`config.mk`:
```
export PLATFORM = ihp-sg13g2
export DESIGN_NAME = mem_arbiter_flat
export DESIGN_NICKNAME = d
export VERILOG_FILES = /design/src/rtl/mem_arb_pkg.sv /design/src/rtl/mem_arbiter_if.sv /design/src/rtl/starve_counter.sv /design/src/rtl/mem_arbiter.sv /design/src/flat_wrapper.sv
export SDC_FILE = /design/constraint.sdc
export NUM_CORES = 1
export LEC_CHECK = 0
export ABC_AREA = 0
export ABC_CLOCK_PERIOD_IN_PS = 990
export BUFFER_PORTS_ARGS = -buffer_cell sg13g2_buf_2
export CORE_MARGIN = 24
export CORE_UTILIZATION = 25
export CTS_BUF_LIST = sg13g2_buf_16
export CTS_CLUSTER_SIZE = 8
export DETAILED_ROUTE_END_ITERATION = 16
export PLACE_DENSITY = 0.76
export SLEW_MARGIN = 20
export SYNTH_ARGS = -nofsm -noshare
export SYNTH_HDL_FRONTEND = slang
export SYNTH_HIERARCHICAL = 1
export SYNTH_SLANG_ARGS = --single-unit
```
`constraint.sdc`:
```
create_clock -name clk -period 0.99 [get_ports clk]
set_input_delay 0.099 -clock clk [delete_from_list [all_inputs] [get_ports clk]]
set_output_delay 0.099 -clock clk [all_outputs]
set_load 0.01 [all_outputs]
```
`src/rtl/mem_arb_pkg.sv`:
```
// Shared types for the fetch/data memory arbiter.
// Holds the FSM state encoding and the full-word byte-enable constant.
package mem_arb_pkg;

  typedef enum logic [1:0] {
    IDLE   = 2'd0,
    WAIT_I = 2'd1,
    WAIT_D = 2'd2
  } state_e;

  localparam logic [3:0] BE_FULL = 4'b1111;

endpackage

```
`src/rtl/mem_arbiter_if.sv`:
```
// Bus bundle between fetch/data requesters, arbiter and memory.
// master: arbiter view; slave: requesters plus memory (environment).
interface mem_arbiter_if #(
  parameter int ADDR_W = 10,
  parameter int DATA_W = 32
);

  logic              i_req;
  logic [ADDR_W-1:0] i_addr;
  logic              i_ack;
  logic [DATA_W-1:0] i_rdata;

  logic              d_req;
  logic              d_we;
  logic [ADDR_W-1:0] d_addr;
  logic [DATA_W-1:0] d_wdata;
  logic [3:0]        d_width;
  logic              d_ack;
  logic [DATA_W-1:0] d_rdata;

  logic              mem_req;
  logic              mem_we;
  logic [ADDR_W-1:0] mem_addr;
  logic [DATA_W-1:0] mem_wdata;
  logic [3:0]        mem_width;
  logic              mem_rvalid;
  logic [DATA_W-1:0] mem_rdata;

  modport master (
    input  i_req, i_addr,
    output i_ack, i_rdata,
    input  d_req, d_we, d_addr,
    input  d_wdata, d_width,
    output d_ack, d_rdata,
    output mem_req, mem_we, mem_addr,
    output mem_wdata, mem_width,
    input  mem_rvalid, mem_rdata
  );

  modport slave (
    output i_req, i_addr,
    input  i_ack, i_rdata,
    output d_req, d_we, d_addr,
    output d_wdata, d_width,
    input  d_ack, d_rdata,
    input  mem_req, mem_we, mem_addr,
    input  mem_wdata, mem_width,
    output mem_rvalid, mem_rdata
  );

endinterface

```
`src/rtl/starve_counter.sv`:
```
// Counts data grants made while fetch waits; requests a forced fetch
// grant at LIMIT. Ports: clk, rst, grants in, fetch_req_i, force_fetch_o.
module starve_counter #(
  parameter int LIMIT = 4
) (
  input  logic clk,
  input  logic rst,
  input  logic data_grant_i,
  input  logic fetch_grant_i,
  input  logic fetch_req_i,
  output logic force_fetch_o
);

  logic [2:0] cnt_q, cnt_d;

  always_comb begin
    cnt_d = cnt_q;
    if (fetch_grant_i) begin
      cnt_d = '0;
    end else if (data_grant_i) begin
      cnt_d = fetch_req_i ? cnt_q + 3'd1 : 3'd0;
    end
  end

  always_ff @(posedge clk) begin
    if (rst) cnt_q <= '0;
    else     cnt_q <= cnt_d;
  end

  assign force_fetch_o =
    fetch_req_i && (cnt_q == 3'(LIMIT));

endmodule

```
`src/rtl/mem_arbiter.sv`:
```
// Data-priority arbiter, one outstanding memory transaction.
// Ports: clk, rst (sync, active-high), bus (mem_arbiter_if.master).
// Optional fetch starvation guard: ARB_STARVE_GUARD_EN.
module mem_arbiter
  import mem_arb_pkg::*;
#(
  parameter int ADDR_W       = 10,
  parameter int DATA_W       = 32,
  parameter int STARVE_LIMIT = 4
) (
  input  logic          clk,
  input  logic          rst,
  mem_arbiter_if.master bus
);

  if (STARVE_LIMIT < 1 || STARVE_LIMIT > 7) begin : g_bad_limit
    $error("STARVE_LIMIT out of range 1..7");
  end

  state_e state_q, state_d;

  logic              grant_i, grant_d;
  logic              force_i;
  logic              i_ack, d_ack;
  logic [DATA_W-1:0] i_rdata, d_rdata;
  logic              mem_req, mem_we;
  logic [ADDR_W-1:0] mem_addr;
  logic [DATA_W-1:0] mem_wdata;
  logic [3:0]        mem_width;

`ifdef ARB_STARVE_GUARD_EN
  starve_counter #(
    .LIMIT(STARVE_LIMIT)
  ) u_starve (
    .clk          (clk),
    .rst          (rst),
    .data_grant_i (grant_d),
    .fetch_grant_i(grant_i),
    .fetch_req_i  (bus.i_req),
    .force_fetch_o(force_i)
  );
`else
  assign force_i = 1'b0;
`endif

  always_comb begin
    state_d   = state_q;
    grant_i   = 1'b0;
    grant_d   = 1'b0;
    i_ack     = 1'b0;
    d_ack     = 1'b0;
    i_rdata   = '0;
    d_rdata   = '0;
    mem_req   = 1'b0;
    mem_we    = 1'b0;
    mem_addr  = '0;
    mem_wdata = '0;
    mem_width = '0;

    unique case (state_q)
      IDLE: begin
        // mem_rvalid is deliberately ignored here
        if (bus.d_req && !force_i) grant_d = 1'b1;
        else if (bus.i_req)        grant_i = 1'b1;
      end
      WAIT_I: begin
        if (bus.mem_rvalid) begin
          i_ack   = 1'b1;
          i_rdata = bus.mem_rdata;
          state_d = IDLE;
        end
      end
      WAIT_D: begin
        if (bus.mem_rvalid) begin
          d_ack   = 1'b1;
          d_rdata = bus.mem_rdata;
          state_d = IDLE;
        end
      end
      default: state_d = IDLE;
    endcase

    // Reset wins: abandon any transaction, keep the bus quiet
    if (rst) begin
      grant_i = 1'b0;
      grant_d = 1'b0;
      i_ack   = 1'b0;
      d_ack   = 1'b0;
      i_rdata = '0;
      d_rdata = '0;
      state_d = IDLE;
    end

    if (grant_d) begin
      mem_req   = 1'b1;
      mem_we    = bus.d_we;
      mem_addr  = bus.d_addr;
      mem_wdata = bus.d_wdata;
      mem_width = bus.d_width;
      state_d   = WAIT_D;
    end else if (grant_i) begin
      mem_req   = 1'b1;
      mem_addr  = bus.i_addr;
      mem_width = BE_FULL;
      state_d   = WAIT_I;
    end
  end

  always_ff @(posedge clk) begin
    if (rst) state_q <= IDLE;
    else     state_q <= state_d;
  end

  assign bus.i_ack     = i_ack;
  assign bus.i_rdata   = i_rdata;
  assign bus.d_ack     = d_ack;
  assign bus.d_rdata   = d_rdata;
  assign bus.mem_req   = mem_req;
  assign bus.mem_we    = mem_we;
  assign bus.mem_addr  = mem_addr;
  assign bus.mem_wdata = mem_wdata;
  assign bus.mem_width = mem_width;

endmodule

```
`src/flat_wrapper.sv`:
```
// flat-port wrapper written by rule: the top's interface ports become plain ports
module mem_arbiter_flat import mem_arb_pkg::*;
#(
  parameter int ADDR_W       = 10,
  parameter int DATA_W       = 32,
  parameter int STARVE_LIMIT = 4
)
  (clk, rst, bus_i_req, bus_i_addr, bus_i_ack, bus_i_rdata, bus_d_req, bus_d_we, bus_d_addr, bus_d_wdata, bus_d_width, bus_d_ack, bus_d_rdata, bus_mem_req, bus_mem_we, bus_mem_addr, bus_mem_wdata, bus_mem_width, bus_mem_rvalid, bus_mem_rdata);
  mem_arbiter_if #(.ADDR_W(ADDR_W), .DATA_W(DATA_W)) bus_i ();
  input  logic clk;
  input  logic rst;
  input wire logic [$bits(bus_i.i_req)-1:0] bus_i_req;
  input wire logic [$bits(bus_i.i_addr)-1:0] bus_i_addr;
  output wire logic [$bits(bus_i.i_ack)-1:0] bus_i_ack;
  output wire logic [$bits(bus_i.i_rdata)-1:0] bus_i_rdata;
  input wire logic [$bits(bus_i.d_req)-1:0] bus_d_req;
  input wire logic [$bits(bus_i.d_we)-1:0] bus_d_we;
  input wire logic [$bits(bus_i.d_addr)-1:0] bus_d_addr;
  input wire logic [$bits(bus_i.d_wdata)-1:0] bus_d_wdata;
  input wire logic [$bits(bus_i.d_width)-1:0] bus_d_width;
  output wire logic [$bits(bus_i.d_ack)-1:0] bus_d_ack;
  output wire logic [$bits(bus_i.d_rdata)-1:0] bus_d_rdata;
  output wire logic [$bits(bus_i.mem_req)-1:0] bus_mem_req;
  output wire logic [$bits(bus_i.mem_we)-1:0] bus_mem_we;
  output wire logic [$bits(bus_i.mem_addr)-1:0] bus_mem_addr;
  output wire logic [$bits(bus_i.mem_wdata)-1:0] bus_mem_wdata;
  output wire logic [$bits(bus_i.mem_width)-1:0] bus_mem_width;
  input wire logic [$bits(bus_i.mem_rvalid)-1:0] bus_mem_rvalid;
  input wire logic [$bits(bus_i.mem_rdata)-1:0] bus_mem_rdata;
  assign bus_i.i_req = bus_i_req;
  assign bus_i.i_addr = bus_i_addr;
  assign bus_i_ack = bus_i.i_ack;
  assign bus_i_rdata = bus_i.i_rdata;
  assign bus_i.d_req = bus_d_req;
  assign bus_i.d_we = bus_d_we;
  assign bus_i.d_addr = bus_d_addr;
  assign bus_i.d_wdata = bus_d_wdata;
  assign bus_i.d_width = bus_d_width;
  assign bus_d_ack = bus_i.d_ack;
  assign bus_d_rdata = bus_i.d_rdata;
  assign bus_mem_req = bus_i.mem_req;
  assign bus_mem_we = bus_i.mem_we;
  assign bus_mem_addr = bus_i.mem_addr;
  assign bus_mem_wdata = bus_i.mem_wdata;
  assign bus_mem_width = bus_i.mem_width;
  assign bus_i.mem_rvalid = bus_mem_rvalid;
  assign bus_i.mem_rdata = bus_mem_rdata;
  mem_arbiter #(.ADDR_W(ADDR_W), .DATA_W(DATA_W), .STARVE_LIMIT(STARVE_LIMIT)) u_core (.clk(clk), .rst(rst), .bus(bus_i));
endmodule
```
`ihp-sg13g2_excerpts/config.mk`:
```
# Excerpt of ihp-sg13g2/config.mk
# A value set with ?= is a default, which the design's own settings replace.
export DONT_USE_CELLS += \
sg13g2_lgcp_1 \
sg13g2_sighold \
sg13g2_slgcp_1 \
sg13g2_dfrbp_2
export MIN_ROUTING_LAYER    ?= Metal2
export MAX_ROUTING_LAYER    ?= Metal5
```
`ihp-sg13g2_excerpts/tech.lef`:
```
# Excerpt of ihp-sg13g2/lef/sg13g2_tech.lef
LAYER Metal2
  TYPE ROUTING ;
  DIRECTION VERTICAL ;
  PITCH 0.48 ;
  WIDTH 0.20 ;
END Metal2
LAYER Metal3
  TYPE ROUTING ;
  DIRECTION HORIZONTAL ;
  PITCH 0.42 ;
  WIDTH 0.20 ;
END Metal3
LAYER Metal4
  TYPE ROUTING ;
  DIRECTION VERTICAL ;
  PITCH 0.48 ;
  WIDTH 0.20 ;
END Metal4
LAYER Metal5
  TYPE ROUTING ;
  DIRECTION HORIZONTAL ;
  PITCH 0.42 ;
  WIDTH 0.20 ;
END Metal5
# Excerpt of ihp-sg13g2/lef/sg13g2_stdcell.lef
SITE CoreSite
  CLASS CORE ;
  SIZE 0.48 BY 3.78 ;
END CoreSite
```
`ihp-sg13g2_excerpts/setRC.tcl`:
```
# Excerpt of ihp-sg13g2/setRC.tcl
# kohm/um and pF/um, for estimates until the routed wires are extracted.
set_layer_rc -layer Metal2 -resistance 2.53519E-03 -capacitance 1.69121E-04
set_layer_rc -layer Metal3 -resistance 1.54329E-03 -capacitance 1.82832E-04
set_layer_rc -layer Metal4 -resistance 6.31424E-04 -capacitance 1.66454E-04
set_layer_rc -layer Metal5 -resistance 6.84051E-04 -capacitance 8.57431E-05
set_wire_rc -signal -resistance 2.07259E-03 -capacitance 1.73072E-04
set_wire_rc -clock -resistance 2.48603E-03 -capacitance 1.44812E-04
```
`ihp-sg13g2_excerpts/cells.lib`:
```
/* Excerpt of the cell library that the flow read, with its values unchanged. It holds, for a
   selection of cell families, the type with the most total area after synthesis of the first run.
   Some cells of the worst setup path after synthesis of the first run are included. Delay tables
   are given for some arcs of that path. The other tables are samples, cut to their first index
   points. Other cells, attributes and tables are omitted. */
/* ihp-sg13g2/lib/sg13g2_stdcell_typ_1p20V_25C.lib */
library (sg13g2_stdcell_typ_1p20V_25C) {
  delay_model : table_lookup;
  capacitive_load_unit (1,pf);
  leakage_power_unit : "1pW";
  time_unit : "1ns";
  voltage_unit : "1V";
  nom_temperature : 25;
  nom_voltage : 1.2;
  operating_conditions (sg13g2_stdcell_typ_1p20V_25C) {
    process : 1;
    temperature : 25;
    voltage : 1.2;
  }
  power_lut_template (POWER_7x7ds1) {
    variable_1 : input_transition_time;
    variable_2 : total_output_net_capacitance;
  }
  lu_table_template (TIMING_DELAY_7x7ds1) {
    variable_1 : input_net_transition;
    variable_2 : total_output_net_capacitance;
  }
  cell (sg13g2_a22oi_1) {
    area : 10.8486;
    cell_leakage_power : 138.865;
    pin (Y) {
      direction : "output";
      function : "!((A1*A2)+(B1*B2))";
      max_capacitance : 0.3;
    }
    pin (A1) {
      direction : "input";
      capacitance : 0.00310361;
    }
    pin (A2) {
      direction : "input";
      capacitance : 0.00309569;
    }
    pin (B1) {
      direction : "input";
      capacitance : 0.00303787;
    }
    pin (B2) {
      direction : "input";
      capacitance : 0.00301539;
    }
  }
  cell (sg13g2_and2_1) {
    area : 9.072;
    cell_leakage_power : 137.61;
    pin (X) {
      direction : "output";
      function : "(A*B)";
      max_capacitance : 0.3;
      timing () {
        related_pin : "B";
        timing_sense : positive_unate;
        timing_type : combinational;
        cell_rise (TIMING_DELAY_7x7ds1) {
          index_1 ("0.0186, 0.0966, 0.174, 0.3294, 0.6408, 1.263, 2.5074");
          index_2 ("0.001, 0.0234, 0.039, 0.0648, 0.108, 0.18, 0.3");
          values ( \
            "0.0708644, 0.139707, 0.183297, 0.254913, 0.374553, 0.573992, 0.906072", \
            "0.101782, 0.171414, 0.21506, 0.286705, 0.406499, 0.60576, 0.938076", \
            "0.12286, 0.19369, 0.237393, 0.309169, 0.428788, 0.628273, 0.960245", \
            "0.153264, 0.226618, 0.270243, 0.341977, 0.461873, 0.661303, 0.993491", \
            "0.194895, 0.275986, 0.319144, 0.390797, 0.510158, 0.709518, 1.04161", \
            "0.249501, 0.343695, 0.388548, 0.460117, 0.57928, 0.778562, 1.11102", \
            "0.321032, 0.436225, 0.485923, 0.559083, 0.679413, 0.879465, 1.2122" \
          );
        }
      }
      internal_power () {
        related_pin : "B";
        rise_power (POWER_7x7ds1) {
          index_1 ("0.0186, 0.0966");
          index_2 ("0.001, 0.0234, 0.039");
          values ( \
            "0.00794628, 0.00835555, 0.00835794", \
            "0.00769558, 0.00806195, 0.00815991" \
          );
        }
      }
    }
    pin (A) {
      direction : "input";
      capacitance : 0.00254256;
    }
    pin (B) {
      direction : "input";
      capacitance : 0.00253612;
    }
  }
  cell (sg13g2_buf_8) {
    area : 23.5872;
    cell_leakage_power : 692.69;
    pin (X) {
      direction : "output";
      function : "A";
      max_capacitance : 2.4;
    }
    pin (A) {
      direction : "input";
      capacitance : 0.00856578;
    }
  }
  cell (sg13g2_dfrbpq_1) {
    area : 48.9888;
    cell_leakage_power : 510.516;
    pin (Q) {
      direction : "output";
      function : "IQ";
      max_capacitance : 0.3;
      timing () {
        related_pin : "CLK";
        timing_sense : non_unate;
        timing_type : rising_edge;
        cell_fall (TIMING_DELAY_7x7ds1) {
          index_1 ("0.0186, 0.0966, 0.174, 0.3294, 0.6408, 1.263, 2.5074");
          index_2 ("0.001, 0.0234, 0.039, 0.0648, 0.108, 0.18, 0.3");
          values ( \
            "0.154285, 0.209118, 0.243731, 0.300859, 0.396453, 0.555453, 0.820278", \
            "0.191894, 0.246853, 0.281603, 0.338701, 0.434144, 0.593605, 0.857955", \
            "0.217177, 0.272107, 0.306819, 0.363899, 0.459339, 0.618299, 0.883161", \
            "0.253708, 0.308658, 0.343414, 0.400468, 0.495945, 0.654813, 0.919667", \
            "0.304544, 0.359502, 0.394272, 0.451322, 0.546755, 0.705678, 0.97054", \
            "0.373717, 0.428682, 0.463415, 0.520528, 0.615938, 0.774976, 1.03977", \
            "0.460282, 0.51517, 0.549932, 0.607023, 0.702482, 0.861511, 1.12629" \
          );
        }
      }
    }
    pin (CLK) {
      direction : "input";
      capacitance : 0.00276968;
    }
    pin (D) {
      direction : "input";
      capacitance : 0.00141962;
    }
    pin (RESET_B) {
      direction : "input";
      capacitance : 0.00508666;
    }
    ff (IQ,IQN) {
      clear : "RESET_B'";
      clocked_on : "CLK";
      next_state : "D";
    }
  }
  cell (sg13g2_nor2_1) {
    area : 7.2576;
    cell_leakage_power : 82.9235;
    pin (Y) {
      direction : "output";
      function : "!(A+B)";
      max_capacitance : 0.3;
      internal_power () {
        related_pin : "B";
        rise_power (POWER_7x7ds1) {
          index_1 ("0.0186, 0.0966");
          index_2 ("0.001, 0.0234");
          values ( \
            "0.00214703, 0.00254861", \
            "0.00206685, 0.00230515" \
          );
        }
      }
    }
    pin (A) {
      direction : "input";
      capacitance : 0.00304068;
    }
    pin (B) {
      direction : "input";
      capacitance : 0.00291906;
    }
  }
}
```
Yosys cells after proc, flatten, opt, wreduce, memory -nomap -nowiden
Index checks and enable logic that the tools add are counted.

Register bits after elaboration: 2. Bits of input ports: 94. Output and inout bits: 114. Word-level logic and storage cells: 42.

Equality and inequality tests: 6. Multiplexer cells: 29. Reduce and logical (&&, ||, !) cells: 5.

Operator list (count): 2-to-1 mux 32 bit (6); 2-to-1 mux 10 bit (2); 2-to-1 mux 1 bit (15); 2-to-1 mux 4 bit (2); 2-to-1 mux 2 bit (3); != test 3 x 1 -> 1 bit (second input constant) (2); != test 4 x 1 -> 1 bit (second input constant) (1); case mux 2 bit (2 select lines) (1); AND reduction 2 bit (2); OR reduction 2 bit (2); == test 2 x 1 -> 1 bit (second input constant) (1); == test 2 bit (second input constant) (1); logical NOT 2 bit (1); != test 2 x 1 -> 1 bit (second input constant) (1).

Logic depth before layout (Yosys ltp)
Gate-level depths: netlist of the first run.

Depth in word-level cells: 6. Gate-level depth with buffers: 5. Depth with buffers taken out: 3.

Least setup slack after synthesis of the first run
OpenSTA, ideal clock, no wires.

Path type: flip-flop to output port. From: register u_core.state_q[0]. To: output bus_mem_wdata[10]. Arrival time: 0.792 ns. Required time: 0.891 ns. Slack: 0.099 ns. Cell stages (with the launch flop): 6. Path buffers: 2. Path through: dfrbpq_1 -> or3_1 -> buf_4 -> nor2_2 -> buf_8 -> and2_1.

Word-level cells in the longest chain between the ends: 4.

RTL lines: start: declaration (RTL line mem_arbiter.sv:20) `state_e state_q, state_d;`; start signal: assignment (RTL line mem_arbiter.sv:111) `else state_q <= state_d;`; logical NOT 2 bit (RTL line mem_arbiter.sv:60) `unique case (state_q)`; 2-to-1 mux 1 bit (RTL line mem_arbiter.sv:60); 2-to-1 mux 1 bit (RTL line mem_arbiter.sv:84) `if (rst) begin`; 2-to-1 mux 32 bit (RTL line mem_arbiter.sv:94) `if (grant_d) begin`; end: declaration (RTL line flat_wrapper.sv:26) `output wire logic [$bits(bus_i.mem_wdata)-1:0] bus_mem_wdata;`.

Every way passes these cells.

Worst setup path in the final report of the first run
From: register u_core.state_q[1]. To: output bus_mem_addr[8].

Word-level cells in the longest chain between the ends: 5. Elaborated cells between the ends (all ways): 7. Those cells by class: 6 x mux; 1 x reduce/logical.

RTL lines: logical NOT 2 bit * (RTL line mem_arbiter.sv:60); 2-to-1 mux 1 bit (RTL line mem_arbiter.sv:60); 2-to-1 mux 1 bit (RTL line mem_arbiter.sv:84); 2-to-1 mux 10 bit (RTL line mem_arbiter.sv:101) `end else if (grant_i) begin`; 2-to-1 mux 10 bit * (RTL line mem_arbiter.sv:94); end: declaration (RTL line flat_wrapper.sv:25) `output wire logic [$bits(bus_i.mem_addr)-1:0] bus_mem_addr;`.

Every way passes the cells marked *; elsewhere a longest branch is shown, timed or not.

The excerpt's cells in the synthesized netlist of the first run
Instances and area: and2_1 (count 98, total area 889.1 µm²); nor2_1 (count 15, total area 108.9 µm²); a22oi_1 (count 10, total area 108.5 µm²); dfrbpq_1 (count 2, total area 98.0 µm²); buf_8 (count 3, total area 70.8 µm²); other types (15) (count 30, total area 279.4 µm²); total (count 158, total area 1554.6 µm²).

Worst setup path after synthesis of the first run, arc by arc
OpenSTA, ideal clock, no wires.

Path type: flip-flop to output port. Clock arrival at the launching flip-flop: 0.0000 ns.

Arc by arc: dfrbpq_1 (pins CLK->Q, edges rise->fall, slew at the input 0.0000 ns, fanout 5, load 0.0189 pF, cell delay 0.1892 ns, output arrival 0.1892 ns); or3_1 (pins B->X, edges fall->fall, slew at the input 0.0658 ns, fanout 1, load 0.0036 pF, cell delay 0.1537 ns, output arrival 0.3428 ns); buf_4 (pins A->X, edges fall->fall, slew at the input 0.0360 ns, fanout 7, load 0.0228 pF, cell delay 0.0860 ns, output arrival 0.4288 ns); nor2_2 (pins B->Y, edges fall->rise, slew at the input 0.0328 ns, fanout 6, load 0.0339 pF, cell delay 0.1363 ns, output arrival 0.5651 ns); buf_8 (pins A->X, edges rise->rise, slew at the input 0.1562 ns, fanout 10, load 0.0259 pF, cell delay 0.1227 ns, output arrival 0.6878 ns); and2_1 (pins B->X, edges rise->rise, slew at the input 0.0328 ns, fanout 1, load 0.0100 pF, cell delay 0.1042 ns, output arrival 0.7920 ns).

Arrival time: 0.7920 ns. Required time: 0.8910 ns. Slack: 0.0990 ns.

==> results of run 1 <==
## power groups by stage
stage                     Combinational [uW]  Clock, uW  Sequential, uW
after floorplan                          160          0             120
after CTS                                440        510             120
after detailed placement                 404          0             119
after global routing                     509        520             122
final                                    472        507             121
after global placement                   397          0             119
## metrics by stage
stage	hold WS (ps)	utilization	setup slack [ps]	instance area (sq um)	total power, uW
final	150	0.666	-31.2	3960	1100
after global routing	155	0.666	-85.9	3960	1150
after CTS	140	0.637	-14.4	3790	1070
after detailed placement	260	0.584	6.71	3470	523
after global placement	249	0.584	27.9	3470	516
after floorplan	157	-	99.0	1560	280
## worst max-delay path: cells and delay by family, from the launching register on
family                 cells  cell delay (ps)
flip-flops                 1              190
AND/OR/NAND/NOR            2              250
buffers and inverters      4              360
## what timing repair did
| item | in CTS | in global routing |
|---|---|---|
| setup buffers | 5 | 2 |
| cloned | 0 | 0 |
| hold buffers | 0 | 0 |
| gates resized for setup | 25 | 17 |
| pin swaps | 6 | 41 |
| endpoints found under the setup margin | 99 | 108 |
## final cells by class
class / instances / area (sq um)
multi-input combinational: 137 / 1270
timing repair buffer: 238 / 2420
inverter: 3 / 16.3
sequential: 2 / 102
clock buffer: 3 / 136
fill: 340 / 1990
tie: 2 / 14.5
## kinds of logic (layout without fill, tap and decap cells)
group,count (synthesis),in the layout,share of synthesized area
other cells,1,2,0.00467
flops,2,2,0.0630
mux,1,1,0.0117
simple gates,120,120,0.694
compound gates,16,16,0.105
buf+inv,18,244,0.121
## how the worst max path moves through the flow
stage / end / slack [ps] / startpoint
2_1_floorplan: bus_mem_wdata[10] / 100 / u_core/state_q[0]
3_3_place_gp: bus_i_rdata[17] / 30 / u_core/state_q[0]
3_5_place_dp: bus_mem_wdata[8] / 7 / u_core/state_q[1]
4_1_cts: bus_i_rdata[17] / -10 / u_core/state_q[1]
5_1_grt: bus_i_rdata[9] / -90 / u_core/state_q[1]
6_report: bus_mem_addr[8] / -30 / u_core/state_q[1]
## routing by layer
layer	wire, um	share of wire
Metal2	5590	0.51
Metal3	5210	0.48
Metal4	106	0.0097
Metal5	0	0
## cells in the mapped netlist
library cell and instances:
sg13g2_buf_2 4, sg13g2_nor2_2 1, sg13g2_nor3_2 1, sg13g2_o21ai_1 1
sg13g2_nand2_1 1, sg13g2_buf_4 1, sg13g2_buf_1 7, sg13g2_and2_1 98
sg13g2_mux2_1 1, sg13g2_nor2_1 15, sg13g2_or3_1 1, sg13g2_nor3_1 1
sg13g2_tiehi 1, sg13g2_nor2b_2 1, sg13g2_buf_8 3, sg13g2_dfrbpq_1 2
sg13g2_inv_1 3, sg13g2_and3_1 1, sg13g2_a22oi_1 10, sg13g2_a21oi_1 5
==> impl_results.md, run 1 <==
* Hold path startpoint: rst
* Clk sinks at 2
* Logic depth of the worst register-to-register path at 4
* Number of nets still failing antenna checks after routing at 0
* Peak clock frequency supported by timing at 0.979 GHz
* Total via count after detailed routing at 1700
* DRC violations left at 0
* Dominant cell type by area after synthesis: sg13g2_and2_1
* Type of the most critical hold path: input pin to flip-flop
* Overall Global Routing Usage at 0.0855
* Vias in the first global route at 1747
* Proportion of power drawn by combinational gates at 0.429
* Synthesized instance count at 158
* Clock network fraction of total power at 0.461
* Crit Path Class: flip-flop to primary output
* Share of the synthesized area in the top cell type at 0.572
* Failing checks: negative setup slack
* Maximum VDD drop at 9420 uV
* Transition time at the pin with the least slew margin at 124 ps
* RSZ-0062 raised after global routing: yes
* CTS tree: built
* Cell area after synthesis at 0.00155 sq mm
* Final hold violation count at 0
* Registers with the highest flip-flop counts: u_core/state_q (2)
* Overall overflow remaining after global route at 0
* Die height at 127 um
* Synth area leaders: sg13g2_and2_1 57%, sg13g2_nor2_1 7.0%, sg13g2_a22oi_1 7.0%
* Ordered cell list for the critical path: or3_1 -> buf_1 -> buf_8 -> buf_2 -> nor2_1 -> buf_2
* Total wirelength of the detailed-routed design at 10.9 mm
* Number of port buffers at 207
* Most flops, register: u_core/state_q
* Max FFs per register at 2
* FF+latch count, synth at 2
* Detailed-router iteration count before antenna repair at 4
* Cell count after placement at 376
* Wire length of the first global-routing pass at 14.5 mm
* Worst slew slack as a fraction of its limit at 0.951
* Power Density at 278 mW/mm^2
* Max Root-Sink Buffers at 2
* Initial drt markers at 88
* Max Clock Skew at 0.0891 ps
* Min-Delay Path Depth at 2
* Worst stage delay on the critical path at 190 ps
* Layout Nets at 481
* Number of antenna violations at the first check in global routing at 0
* Fin cells at 385
* Worst R2R Start: u_core/state_q[0]
* I/O pins at 208
* Cell with the most instances on the worst path: sg13g2_buf_2
* Metal4 Track Usage GR at 0
* Worst hold path endpoint: u_core/state_q[1]
* Clock latency on the worst-skew pair at 110 ps
* Kind of end point of the critical path: primary output
* Most frequent cells in the layout: 213 x sg13g2_buf_2, 98 x sg13g2_and2_1, 14 x sg13g2_nor2_1
* Data required time of the worst path at 890 ps
* Relative contribution of sequential cells to total power at 0.110
* Clock root buffer: sg13g2_buf_16
* Metal3 global-route usage at 0.144
* Design internal power at 834 uW
* Effective utilization at floorplan at 0.261
* Total number of placement rows at 20
* Max Cap Viol at 0
* Diodes inserted at 0
* Number of well-tap cells placed at 0
* Worst Path Max Fanout at 6
* Largest net degree at the start of global routing at 9
* CTS HTree Levels at 1
* Wire length per cell after detailed routing at 28.3 um
* Clock Pin Slew Worst Setup and Hold Paths at 20 ps
* Die area at 0.0161 sq mm
* Number of buffers added by the clock tree synthesis step at 3
* Vias per cell at 4.42
* Register-to-register path setup slack at 320 ps
* Critical path arrival at 920 ps
* Global routing's busiest layer: Metal2
* Slowest cell on the critical path: sg13g2_dfrbpq_2
* Final period utilization at 1.03
* Final RePlAce weighted congestion at 0.634
* Area of the core at 0.00595 sq mm
* Smallest setup slack after layout at -31.2 ps
* Number of pins with negative max-slew slack in the final report at 0
* Avg Inst Size Synth at 9.84 sq um
* Number of endpoints failing setup at the final stage at 40
* Capture point of the worst reg-to-reg path: u_core/state_q[0]
* Final period demand of the worst path at 1020 ps
* Status: complete, but fails checks
* Switching power total at 267 uW
* Hpwl dp at 9.83 mm
* Post-synth cell types at 20
* Element type at the critical path start: flip-flop
* Most frequent standard cell in the layout excluding fill and tap cells: sg13g2_buf_2
* Die Span X at 127 um
* Switching power as a share of total power at 0.242
* Max-fanout violation count at 0
* Sequential-to-total area share from yosys stat at 0.0630
* Area growth, synth to finish at 155%
* Metal2 routing resource usage after global routing at 0.205
* Fin Setup TNS at -327 ps
* Cell leakage power at 0.166 uW
* Fraction of layout cells with a size suffix above 1 at 0.629
* Total number of yosys warnings at 4
(Power assumes the default switching activity.)
==> run 2, diff against run 1 <==
--- a/config.mk
+++ b/config.mk
@@ -11,9 +11,9 @@
 export CORE_MARGIN = 24
 export CORE_UTILIZATION = 25
 export CTS_BUF_LIST = sg13g2_buf_16
-export CTS_CLUSTER_SIZE = 8
+export CTS_CLUSTER_SIZE = 4
 export DETAILED_ROUTE_END_ITERATION = 16
-export PLACE_DENSITY = 0.76
+export PLACE_DENSITY = 0.84
 export SLEW_MARGIN = 20
 export SYNTH_ARGS = -nofsm -noshare
 export SYNTH_HDL_FRONTEND = slang
==> run 2 against run 1 <==
  * The run still ends with negative setup slack unresolved
  * Register-to-register slack improved by 50 ps
  * Hold slack better by 1.6 ps
  * Critical path depth is the same
  * Sequential share of layout area is 0.055 points lower
  * Fmax grew 0.49%
  * Setup slack gained 5.0 ps
  * Sequential power about the same
  * Total power increased by 0.63%
==> impl_results.md, run 2 (synthesis gave the netlist of run 1 again) <==
* I/O pins at 208
* Wire length the detailed router placed on Metal2 at 6.93 mm
* Vias per cell at 4.54
* Crit Path Class: flip-flop to primary output
* Layout Nets at 484
* Hpwl dp at 10.1 mm
* Transition time at the pin with the least slew margin at 144 ps
* Smallest setup slack after layout at -26.2 ps
* Overall overflow remaining after global route at 0
* Most flops, register: u_core/state_q
* Max FFs per register at 2
* Wire length of the first global-routing pass at 14.9 mm
* Largest net degree at the start of global routing at 9
* Registers with the highest flip-flop counts: u_core/state_q (2)
* Cell count after placement at 376
* Most frequent cells in the layout: 209 x sg13g2_buf_2, 98 x sg13g2_and2_1, 16 x sg13g2_buf_8
* Max Clock Skew at 0.335 ps
* Power Density at 274 mW/mm^2
* Worst stage delay on the critical path at 190 ps
* Type of the most critical hold path: input pin to flip-flop
* Number of antenna violations at the first check in global routing at 0
* Cell with the most instances on the worst path: sg13g2_buf_8
* Worst Path Max Fanout at 7
* Hold-fix buffer count after cts at 0
* CTS tree: built
* Clock network fraction of total power at 0.463
* Number of nets still failing antenna checks after routing at 0
* Overall Global Routing Usage at 0.0877
* Area of the core at 0.00595 sq mm
* Die area at 0.0161 sq mm
* Number of buffers added by the clock tree synthesis step at 3
* Wire length per cell after detailed routing at 29.0 um
* Total wirelength of the detailed-routed design at 11.3 mm
* Proportion of power drawn by combinational gates at 0.427
* Filler Cell Count at 327
* Cell leakage power at 0.165 uW
* Element type at the critical path start: flip-flop
* Kind of end point of the critical path: primary output
* Most frequent standard cell in the layout excluding fill and tap cells: sg13g2_buf_2
* Effective utilization at floorplan at 0.261
* DRC violations left at 0
* Die Span X at 127 um
* CTS HTree Levels at 1
* Relative contribution of sequential cells to total power at 0.110
* Maximum VDD drop at 8310 uV
* Total via count after detailed routing at 1761
* Total Metal4 wirelength after detailed routing at 49 um
* Switching power as a share of total power at 0.248
* Worst slew slack as a fraction of its limit at 0.943
* Final hold violation count at 0
* Number of port buffers at 207
* Metal3 wirelength from detailed routing at 4.28 mm
* Critical path arrival at 920 ps
* Detailed-router iteration count before antenna repair at 4
* Final period utilization at 1.03
* Data required time of the worst path at 890 ps
* Clk sinks at 2
* Diodes inserted at 0
* Switching power total at 274 uW
* Max Root-Sink Buffers at 2
* Final period demand of the worst path at 1020 ps
* Ordered cell list for the critical path: or3_1 -> nor2_2 -> buf_8 -> buf_8 -> and2_1 -> buf_2
* Die height at 127 um
* Status: complete, but fails checks
* Number of well-tap cells placed at 0
* Failing checks: negative setup slack
* RSZ-0062 raised after global routing: yes
* Design internal power at 833 uW
* Number of pins with negative max-slew slack in the final report at 0
* Area growth, synth to finish at 160%
* Vias in the first global route at 1751
* Final RePlAce weighted congestion at 0.658
* Clock latency on the worst-skew pair at 110 ps
* Fin cells at 388
* Peak clock frequency supported by timing at 0.984 GHz
* Max Cap Viol at 0
* Slowest cell on the critical path: sg13g2_dfrbpq_2
* Power after layout at 1110 uW
* Fraction of layout cells with a size suffix above 1 at 0.619
* Clock root buffer: sg13g2_buf_16
* Max-fanout violation count at 0
* Clock Pin Slew Worst Setup and Hold Paths at 20 ps
* Number of endpoints failing setup at the final stage at 23
* Total number of placement rows at 20
* Initial drt markers at 127
run 2: cell types whose count changed in the layout (fill, tap and decap cells not counted), sizes merged:
cell,before,now
buf,241,244
run 2: path summary, 6_finish.rpt:
check,cells after the start,from,slack (ps),endpoint
max,6,u_core/state_q[0],-30,bus_mem_wdata[13]
min,2,rst,150,u_core/state_q[1]
max reg2reg,3,u_core/state_q[0],370,u_core/state_q[0]
min reg2reg,1,u_core/state_q[0],290,u_core/state_q[1]
run 2: layout make-up:
type / count / area, sq um / share of cell area
Multi-Input combinational cell: 137 / 1270 / 0.313
Sequential cell: 2 / 102 / 0.0251
Timing Repair Buffer: 241 / 2510 / 0.620
Tie cell: 2 / 14.5 / 0.00359
Clock buffer: 3 / 136 / 0.0336
Inverter: 3 / 16.3 / 0.00403
run 2: per-stage QoR:
stage               TNS [ps]  cell area (sq um)  hold slack [ps]  setup slack (ps)   util
floorplan                  0               1560              157              99.0      -
global placement           0               3490              255              30.8  0.586
detailed placement         0               3490              265             0.495  0.586
CTS                    -2320               3720              144             -82.6  0.625
global route           -4070               4050              171             -78.1  0.680
finish                  -117               4050              152             -26.2  0.680
run 2: timing repair:
item | CTS | global route
endpoints found under the setup margin | 98 | 101
resized for setup | 17 | 25
pin swaps | 35 | 49
setup buffers | 2 | 7
run 2: power groups by stage:
stage,logic [uW],clock network (uW),registers [uW]
2_1_floorplan,160,0,120
3_3_place_gp,394,0,120
3_5_place_dp,403,0,121
5_1_grt,511,521,123
4_1_cts,423,516,121
6_report,473,512,122
run 2: critical path, delay by kind of cell (launching register included):
family | cells | cell delay [ps]
buffers and inverters | 3 | 270
flip-flops | 1 | 190
AND/OR/NAND/NOR | 3 | 340
run 2: layer usage:
layer   vias to the layer above  global-route usage  share of wire
Metal3                       16               0.121           0.38
Metal5                        -                   0              0
Metal2                      794               0.245           0.62
Metal1                      951                   -              -
Metal4                        0                   0         0.0044
